## config.mk

```make
export PLATFORM = asap7
export DESIGN_NAME = dc_bank_requester
export DESIGN_NICKNAME = d
export VERILOG_FILES = /design/src/rtl/dc_req_pkg.sv /design/src/rtl/dc_addr_field_decode.sv /design/src/rtl/dc_bank_requester.sv
export SDC_FILE = /design/constraint.sdc
export NUM_CORES = 1
export LEC_CHECK = 0
export BUFFER_PORTS_ARGS = -buffer_cell BUFx2_ASAP7_75t_R
export CORE_ASPECT_RATIO = 1.4
export CORE_MARGIN = 2.5
export CORE_UTILIZATION = 55
export CORNER = WC
export DETAILED_ROUTE_END_ITERATION = 6
export GPL_ROUTABILITY_DRIVEN = 0
export HOLD_SLACK_MARGIN = 12.0
export PLACE_DENSITY = 0.81
export SLEW_MARGIN = 20
export SYNTH_ARGS = -nofsm -noshare
export SYNTH_HDL_FRONTEND = slang
export SYNTH_HIERARCHICAL = 1
export SYNTH_MINIMUM_KEEP_SIZE = 0
export SYNTH_SLANG_ARGS = --single-unit
```

## constraint.sdc

```tcl
# times in ps, capacitances in fF
create_clock -name clk -period 685 [get_ports clk]
set_clock_uncertainty 5 [all_clocks]
set_input_delay 34.25 -clock clk [delete_from_list [all_inputs] [get_ports clk]]
set_output_delay 34.25 -clock clk [all_outputs]
set_load 5 [all_outputs]
```

## src/rtl/dc_req_pkg.sv

```systemverilog
// Shared types and address-field layout for the DC data-bank requester.
// Holds the op encoding, the bank beat format and the requester FSM states.
package dc_req_pkg;

  localparam int NBANKS_DEF = 16;
  localparam int AW_DEF     = 12;

  localparam int BANK_LSB  = 2;
  localparam int BANK_MSB  = 5;
  localparam int INDEX_LSB = 6;
  localparam int INDEX_MSB = 10;
  localparam int ROW_BIT   = 11;

  typedef enum logic [2:0] {
    OP_LD32 = 3'd0,
    OP_LD64 = 3'd1,
    OP_ST32 = 3'd2,
    OP_ST64 = 3'd3,
    OP_INV  = 3'd4
  } op_e;

  typedef enum logic [1:0] {
    S_IDLE  = 2'd0,
    S_ISSUE = 2'd1,
    S_WAIT  = 2'd2,
    S_RESP  = 2'd3
  } req_state_e;

  typedef struct packed {
    logic [3:0]  valid;
    logic [31:0] data;
  } beat_t;

endpackage

```

## src/rtl/dc_addr_field_decode.sv

```systemverilog
// Combinational split of a byte address into bank one-hot, index and row,
// plus the illegal/misaligned op check; zero latency, no flow control.
module dc_addr_field_decode
  import dc_req_pkg::*;
#(
  parameter int NBANKS = NBANKS_DEF,
  parameter int AW     = AW_DEF,
  localparam int BW    = $clog2(NBANKS)
) (
  input  logic [AW-1:0]     addr,
  input  logic [2:0]        op,
  input  logic [BW-1:0]     beat,
  output logic [NBANKS-1:0] bank_sel,
  output logic [4:0]        index,
  output logic              row,
  output logic              err
);

  logic [BW-1:0] bank_num;
  logic          is_x64;
  logic          unused_byte;

  assign is_x64 = (op == OP_LD64) || (op == OP_ST64);

  // 64-bit ops cover an even/odd bank pair; the beat picks the half.
  always_comb begin
    bank_num = addr[BANK_MSB:BANK_LSB];
    if (is_x64) begin
      bank_num = {addr[BANK_MSB:BANK_LSB+1], beat[0]};
    end else if (op == OP_INV) begin
      bank_num = beat;
    end
  end

  assign bank_sel    = NBANKS'(1) << bank_num;
  assign index       = addr[INDEX_MSB:INDEX_LSB];
  assign row         = addr[ROW_BIT];
  assign err         = (op > OP_INV) || (is_x64 && addr[2]);
  assign unused_byte = ^addr[1:0];

endmodule

```

## src/rtl/dc_bank_requester.sv

```systemverilog
// Core-to-databank requester: one op in flight, 1/2/NBANKS bank beats, one core response.
// Latency x32 3, x64 5, INV 2*NBANKS+1 cycles; bank/core retry hold the current beat/response stable.
module dc_bank_requester
  import dc_req_pkg::*;
#(
  parameter int NBANKS = NBANKS_DEF,
  parameter int AW     = AW_DEF
) (
  input  logic              clk,
  input  logic              reset,
  input  logic              core_req_valid,
  output logic              core_req_retry,
  input  logic [2:0]        core_req_op,
  input  logic [AW-1:0]     core_req_addr,
  input  logic [2:0]        core_req_way,
  input  logic [63:0]       core_req_data,
  input  logic [7:0]        core_req_mask,
  output logic              core_ack_valid,
  input  logic              core_ack_retry,
  output logic [63:0]       core_ack_data,
  output logic              core_ack_miss,
  output logic              core_ack_err,
  output logic [NBANKS-1:0] bank_sel,
  output logic              bank_req_valid,
  input  logic              bank_req_retry,
  output logic              bank_write,
  output logic [2:0]        bank_way_no,
  output logic              bank_row_even_odd,
  output logic [4:0]        bank_req_index,
  output logic [35:0]       bank_req_data,
  input  logic              bank_ack_valid,
  output logic              bank_ack_retry,
  input  logic [35:0]       bank_ack_data
);

  localparam int BW = $clog2(NBANKS);

  req_state_e    state_q, state_d;
  logic [2:0]    op_q, op_d;
  logic [AW-1:0] addr_q, addr_d;
  logic [2:0]    way_q, way_d;
  logic [63:0]   wdata_q, wdata_d;
  logic [7:0]    mask_q, mask_d;
  logic [BW-1:0] beat_q, beat_d;
  logic [63:0]   rdata_q, rdata_d;
  logic          miss_q, miss_d;
  logic          err_q, err_d;

  logic [AW-1:0]     dec_addr;
  logic [2:0]        dec_op;
  logic [NBANKS-1:0] dec_sel;
  logic [4:0]        dec_index;
  logic              dec_row;
  logic              dec_err;
  logic [BW-1:0]     last_beat;
  logic              is_load;
  logic              is_write;
  beat_t             ack_beat;

  // The error check needs the live op at acceptance; every other cycle sees registers only.
  assign dec_addr = (state_q == S_IDLE) ? core_req_addr : addr_q;
  assign dec_op   = (state_q == S_IDLE) ? core_req_op   : op_q;
  assign ack_beat = bank_ack_data;

  dc_addr_field_decode #(.NBANKS(NBANKS), .AW(AW)) u_decode (
    .addr     (dec_addr),
    .op       (dec_op),
    .beat     (beat_q),
    .bank_sel (dec_sel),
    .index    (dec_index),
    .row      (dec_row),
    .err      (dec_err)
  );

  assign is_load  = (op_q == OP_LD32) || (op_q == OP_LD64);
  assign is_write = (op_q == OP_ST32) || (op_q == OP_ST64) || (op_q == OP_INV);

  always_comb begin
    last_beat = '0;
    case (op_q)
      OP_LD64, OP_ST64: last_beat = BW'(1);
      OP_INV:           last_beat = BW'(NBANKS - 1);
      default:          last_beat = '0;
    endcase
  end

  always_comb begin
    state_d = state_q;
    op_d    = op_q;
    addr_d  = addr_q;
    way_d   = way_q;
    wdata_d = wdata_q;
    mask_d  = mask_q;
    beat_d  = beat_q;
    rdata_d = rdata_q;
    miss_d  = miss_q;
    err_d   = err_q;

    core_req_retry    = reset || (state_q != S_IDLE);
    core_ack_valid    = 1'b0;
    bank_req_valid    = 1'b0;
    bank_ack_retry    = 1'b1;
    bank_sel          = '0;
    bank_write        = 1'b0;
    bank_way_no       = '0;
    bank_row_even_odd = 1'b0;
    bank_req_index    = '0;
    bank_req_data     = '0;
    core_ack_data     = '0;
    core_ack_miss     = 1'b0;
    core_ack_err      = 1'b0;

    case (state_q)
      S_IDLE: begin
        if (core_req_valid) begin
          op_d    = core_req_op;
          addr_d  = core_req_addr;
          way_d   = core_req_way;
          wdata_d = core_req_data;
          mask_d  = core_req_mask;
          beat_d  = '0;
          rdata_d = '0;
          miss_d  = 1'b0;
          err_d   = dec_err;
          state_d = dec_err ? S_RESP : S_ISSUE;
        end
      end
      S_ISSUE: begin
        bank_req_valid    = 1'b1;
        bank_sel          = dec_sel;
        bank_write        = is_write;
        bank_way_no       = way_q;
        bank_row_even_odd = dec_row;
        bank_req_index    = dec_index;
        if (op_q != OP_INV) begin
          bank_req_data = beat_q[0] ? {mask_q[7:4], wdata_q[63:32]}
                                    : {mask_q[3:0], wdata_q[31:0]};
        end
        if (!bank_req_retry) begin
          state_d = S_WAIT;
        end
      end
      S_WAIT: begin
        bank_ack_retry = 1'b0;
        if (bank_ack_valid) begin
          if (is_load) begin
            if (beat_q[0]) rdata_d[63:32] = ack_beat.data;
            else           rdata_d[31:0]  = ack_beat.data;
            miss_d = miss_q || (ack_beat.valid != 4'hF);
          end
          // Counter stops at the last beat so it never wraps mid-op.
          if (beat_q == last_beat) begin
            state_d = S_RESP;
          end else begin
            beat_d  = beat_q + BW'(1);
            state_d = S_ISSUE;
          end
        end
      end
      S_RESP: begin
        core_ack_valid = 1'b1;
        core_ack_data  = rdata_q;
        core_ack_miss  = miss_q;
        core_ack_err   = err_q;
        if (!core_ack_retry) begin
          state_d = S_IDLE;
        end
      end
      default: state_d = S_IDLE;
    endcase
  end

  always_ff @(posedge clk) begin
    if (reset) begin
      state_q <= S_IDLE;
      op_q    <= '0;
      addr_q  <= '0;
      way_q   <= '0;
      wdata_q <= '0;
      mask_q  <= '0;
      beat_q  <= '0;
      rdata_q <= '0;
      miss_q  <= 1'b0;
      err_q   <= 1'b0;
    end else begin
      state_q <= state_d;
      op_q    <= op_d;
      addr_q  <= addr_d;
      way_q   <= way_d;
      wdata_q <= wdata_d;
      mask_q  <= mask_d;
      beat_q  <= beat_d;
      rdata_q <= rdata_d;
      miss_q  <= miss_d;
      err_q   <= err_d;
    end
  end

endmodule

```

==> flow_metrics.env, run 1 <==
export IMPL_status="completed"
export IMPL_cts_sinks=160
export IMPL_hp_class="primary input to flop"
export IMPL_cts_buffers=17
export IMPL_start_util=0.565
export IMPL_grt_max_degree=84
export IMPL_grt_ovfl_total=0
export IMPL_fp_coreArea_um2=237
export IMPL_wirelength_um=3860
export IMPL_num_antenna_cells=0
export IMPL_cts_tree="built"
export IMPL_startpoint="state_q[1]$_SDFFE_PP0P_"
export IMPL_p_total_mw=0.882
export IMPL_hold_viol_final=0
export IMPL_critPathLaunchType="flop"
export IMPL_drt_initial_drc_count=360
export IMPL_syn_inst=1145
export IMPL_setup_viol_count_final=0
export IMPL_cts_buffer_depth=2
export IMPL_peakVddDrop_uv=2450
export IMPL_grt_pass1_wl_um=5530
export IMPL_vias=11900
export IMPL_path_cells="BUFx2 > OR2x2 > BUFx6f > NOR2x1 > BUFx2"
export IMPL_insertion_delay_ps=124
export IMPL_via_per_inst=6.73
export IMPL_dieArea_um2=427
export IMPL_grt_usage=0.100
export IMPL_drc=0
export IMPL_fmax_mhz=1500
export IMPL_h_tree_depth=4
export IMPL_dp_hpwl_um=2330
export IMPL_clkTransAtPathRegs_ps=24
export IMPL_slew_violations=0
export IMPL_r2r_setup_slack_ps=91
export IMPL_max_slew_worst_pin_slew_ps=240
export IMPL_synth_area_um2=134
export IMPL_path_delay_family="buffers and inverters"
export IMPL_cp_arrival_ps=626
export IMPL_cts_root_buf="BUFx4"
export IMPL_period_share=0.971
export IMPL_layout_setup_ws_ps=19.8
export IMPL_slowest_delay_ps=115
export IMPL_required_ps=646
export IMPL_cpMostUsedCell="BUFx2"
export IMPL_die_y_um=23.5
export IMPL_fin_nets=1747
export IMPL_utilization=0.745
export IMPL_synth_area_per_cell_um2=0.117
export IMPL_wl_per_cell_um=2.19
export IMPL_place_area_um2=141
export IMPL_numPortBuffers=261
export IMPL_path_class="flop to output port"
export IMPL_ios=264
export IMPL_p_leak_nw=2410
export IMPL_r2r_start="state_q[1]$_SDFFE_PP0P_"
export IMPL_dp_slack_ps=82.0
export IMPL_slew_headroom=0.250
export IMPL_yosysWarningCount=33
export IMPL_antenna_left=0
export IMPL_first_pass_iters=4
export IMPL_cp_num_buf_inv=3
export IMPL_power_density_nw_per_um2=4990
export IMPL_critPathMaxFanout=41
export IMPL_area_growth_pct=31.9
export IMPL_rows=67
export IMPL_die_x_um=18.2
export IMPL_postLayoutCellArea_um2=177
export IMPL_min_period_ps=665
export IMPL_cp_slowest_cell="BUFx2"
export IMPL_synth_fp_nets=1277
export IMPL_grt_pass1_vias=10500
export IMPL_cp_end_kind="output port"
export IMPL_maxCapViolations=0
export IMPL_layout_drive_gt1_share=0.597
export IMPL_hp_start="bank_ack_data[13]"
-- what timing repair did --
| item | CTS | global route |
|---|---|---|
| hold buffers | 274 | 115 |
| gates resized for setup | 1 | 14 |
| pin swaps | 2 | 5 |
| setup buffers | 3 | 5 |
| endpoints found under the hold margin | 156 | 67 |
| setup endpoints to repair | 16 | 52 |
-- registers in the layout, indices dropped and copies added (netlist names), 2 cells and up --
| register | flops |
|---|---|
| wdata_q | 64 |
| addr_q | 10 |
| beat_q | 4 |
| state_q | 2 |
| mask_q | 8 |
| op_q | 3 |
| rdata_q | 64 |
| way_q | 3 |
-- cell type report --
class / instances / area [µm²]
clock buffer: 23 / 4.75
inverter: 92 / 4.23
tap: 134 / 3.91
clock inverter: 9 / 0.802
sequential: 160 / 46.7
fill: 1110 / 60.4
timing repair buffer: 679 / 51.0
multi-input combinational: 665 / 65.6
-- tightest hold or removal path: cells and delay by family --
kind | cells | cell delay (ps)
AND/OR/NAND/NOR | 1 | 25
AO/OA/AOI/OAI | 1 | 30
buffers and inverters | 3 | 78
-- worst paths after layout --
check / end / cells past startpoint
max: core_ack_data[51] / 5
min: rdata_q[45]$_SDFFE_PP0P_ / 5
min reg2reg: rdata_q[59]$_SDFFE_PP0P_ / 2
max reg2reg: rdata_q[58]$_SDFFE_PP0P_ / 8
-- cells in the final DEF, fill, tap and decap left out, drive strengths merged --
cell	count
AND2	8
AND3	137
AND4	7
AND5	7
AO21	84
AO221	1
AO31	1
AOI21	4
AOI211	1
AOI221	2
BUF	702
DFFHQN	160
INV	101
NAND2	136
NAND3	1
NOR2	73
NOR3	2
OA21	49
OA211	129
OA31	5
OAI21	2
OR2	7
OR3	8
OR4	1
-- metrics by stage --
| stage | setup TNS [ps] | hold WS, ps | cells |
|---|---|---|---|
| 6_report | 0 | 17.5 | 1762 |
| 3_5_place_dp | 0 | 68.3 | 1329 |
| 4_1_cts | 0 | -42.9 | 1638 |
| 5_1_grt | -17.7 | 12.5 | 1762 |
| 3_3_place_gp | 0 | 67.7 | 1329 |
| 2_1_floorplan | 0 | 22.3 | 1145 |
-- report_power, final --
| group | switching, mW | internal (mW) | total (mW) | leakage [nW] |
|---|---|---|---|---|
| clock | 0.0884 | 0.119 | 0.207 | 111 |
| combinational | 0.186 | 0.184 | 0.372 | 1860 |
| sequential | 0.0242 | 0.278 | 0.303 | 436 |
| total | 0.299 | 0.581 | 0.882 | 2410 |
-- metal layers --
metal	global-route usage	vias to the layer above	wire, µm	part of all wire
M3	0.205	910	1930	0.50
M5	0.0321	0	160	0.041
M1	-	4671	-	-
M6	0	0	0	0
M4	0.0568	143	554	0.14
M2	0.193	6128	1220	0.31
M7	0	-	0	0
(Power assumes the default switching activity.)
==> inputs of run 2 (changes only) <==
--- a/config.mk
+++ b/config.mk
@@ -10,6 +10,7 @@
 export CORE_MARGIN = 2.5
 export CORE_UTILIZATION = 55
 export CORNER = WC
+export CTS_BUF_LIST = BUFx8_ASAP7_75t_R
 export DETAILED_ROUTE_END_ITERATION = 6
 export GPL_ROUTABILITY_DRIVEN = 0
 export HOLD_SLACK_MARGIN = 12.0
==> run 2 against run 1 <==
Against the previous run:
- count of clock-buffer cells in the layout fell by 4
- die area unchanged
- non-clock buffer count decreased by 197
- sequential power about the same
- first-iteration DRC count increased by 11%
- clock power shrank 20%
- global-route usage fell by 0.55 points
- setup slack gained 7.8 ps
- cell area fell by 8.7%
- combinational power down 13%
- hold slack got worse by 2.3 ps
==> flow_metrics.env, run 2 (synthesis results as in run 1) <==
export IMPL_status="completed"
export IMPL_min_path_cells=5
export IMPL_first_pass_iters=4
export IMPL_max_slew_worst_pin_slew_ps=240
export IMPL_p_sw_mw=0.280
export IMPL_fin_nets=1550
export IMPL_area_growth_pct=20.5
export IMPL_drt_initial_drc_count=399
export IMPL_peakVddDrop_uv=2020
export IMPL_rsz0062_at_grt="false"
export IMPL_cp_arrival_ps=618
export IMPL_layout_commonest_cell="BUFx2"
export IMPL_cts_buffers=17
export IMPL_h_tree_depth=4
export IMPL_slowest_delay_ps=101
export IMPL_postLayoutCellArea_um2=162
export IMPL_grt_pass1_wl_um=5260
export IMPL_power_frac_comb=0.410
export IMPL_p_total_mw=0.792
export IMPL_switching_share=0.353
export IMPL_min_period_ps=657
export IMPL_p_leak_nw=2120
export IMPL_fp_coreArea_um2=237
export IMPL_path_cells="NAND2x2 > OR2x2 > OA21x2 > INVx3 > OR3x2 > AOI21x1 > AND3x2 > AND3x1 > BUFx2"
export IMPL_reg_top3="rdata_q x64, wdata_q x64, addr_q x10"
export IMPL_critPathMaxFanout=11
export IMPL_required_ps=646
export IMPL_period_share=0.960
export IMPL_cp_slowest_cell="DFFHQNx2"
export IMPL_fmax_mhz=1520
export IMPL_hold_viol_final=0
export IMPL_slew_headroom=0.250
export IMPL_die_y_um=23.5
export IMPL_drc=0
export IMPL_power_frac_seq=0.382
export IMPL_numPortBuffers=261
export IMPL_start_util=0.565
export IMPL_wl_per_cell_um=2.22
export IMPL_cts_root_buf="BUFx8"
export IMPL_insertion_delay_ps=90
export IMPL_grt_pass1_vias=9912
export IMPL_rows=67
export IMPL_dieArea_um2=427
export IMPL_antenna_left=0
export IMPL_die_x_um=18.2
export IMPL_setup_viol_count_final=0
export IMPL_ios=264
export IMPL_cts_tree="built"
export IMPL_power_density_nw_per_um2=4900
export IMPL_critPathLaunchType="flop"
export IMPL_hp_class="primary input to flop"
export IMPL_slew_violations=0
export IMPL_cp_end_kind="output port"
export IMPL_tns_ps=0
export IMPL_clkTransAtPathRegs_ps=25
export IMPL_place_area_um2=141
export IMPL_p_clk_frac=0.209
export IMPL_utilization=0.681
export IMPL_num_antenna_cells=0
export IMPL_internal_power_mw=0.510
export IMPL_path_class="flop to output port"
export IMPL_grt_max_degree=84
export IMPL_dp_hpwl_um=2330
export IMPL_grt_ovfl_total=0
export IMPL_vias=10700
export IMPL_via_per_inst=6.85
export IMPL_wirelength_um=3470
export IMPL_cts_sinks=160
export IMPL_cts_buffer_depth=2
export IMPL_grt_usage=0.0945
export IMPL_maxCapViolations=0
export IMPL_layout_drive_gt1_share=0.540
export IMPL_reg2regPathDepth=7
export IMPL_final_cell_mix="466 x BUFx2, 158 x DFFHQNx1, 133 x NAND2x1, 129 x OA211x2, 93 x AND3x1"
[run 2: power by group through the flow]
stage | clock network [mW] | logic [mW] | registers, mW
3_5_place_dp | 0 | 0.299 | 0.310
5_1_grt | 0.173 | 0.340 | 0.304
6_report | 0.165 | 0.324 | 0.302
2_1_floorplan | 0 | 0.301 | 0.307
3_3_place_gp | 0 | 0.296 | 0.309
4_1_cts | 0.167 | 0.315 | 0.302
[run 2: final timing paths]
kind | startpoint | endpoint | slack (ps)
setup reg to reg | state_q[1]$_SDFFE_PP0P_ | rdata_q[58]$_SDFFE_PP0P_ | 132
setup / recovery | state_q[1]$_SDFFE_PP0P_ | bank_sel[4] | 28
hold reg to reg | rdata_q[62]$_SDFFE_PP0P_ | rdata_q[62]$_SDFFE_PP0P_ | 98
hold / removal | bank_req_retry | state_q[1]$_SDFFE_PP0P_ | 15
[run 2: repair_timing]
action	CTS	global route
endpoints found under the setup margin	0	16
gates resized for setup	0	1
endpoints found under the hold margin	154	8
hold buffers	189	8
setup buffers	0	1
[run 2: per-layer routing]
metal,routed length (µm),GRT usage
M7,0,0
M6,0,0
M5,149,0.0286
M4,496,0.0550
M3,1650,0.188
M2,1180,0.190
[run 2: layout make-up]
| type | instances | area [µm²] |
|---|---|---|
| clock buffer | 19 | 3.32 |
| clock inverter | 13 | 1.08 |
| fill | 1172 | 75.8 |
| inverter | 92 | 4.21 |
| multi-input combinational | 665 | 65.5 |
| sequential | 160 | 46.7 |
| tap | 134 | 3.91 |
| timing repair buffer | 482 | 36.9 |
[run 2: metrics by stage]
| step | hold slack (ps) | instances | setup slack (ps) |
|---|---|---|---|
| 6_report | 15.2 | 1565 | 27.5 |
| 5_1_grt | 12.4 | 1565 | 2.65 |
| 4_1_cts | 12.0 | 1550 | 4.00 |
| 3_5_place_dp | 68.3 | 1329 | 82.0 |
| 3_3_place_gp | 67.7 | 1329 | 85.5 |
| 2_1_floorplan | 22.3 | 1145 | 132 |
[run 2: critical path: cells and delay by family, from the launching register on]
kind	cells	cell delay [ps]
flops	1	101
compound gates	2	108
simple gates	5	253
buf+inv	2	61
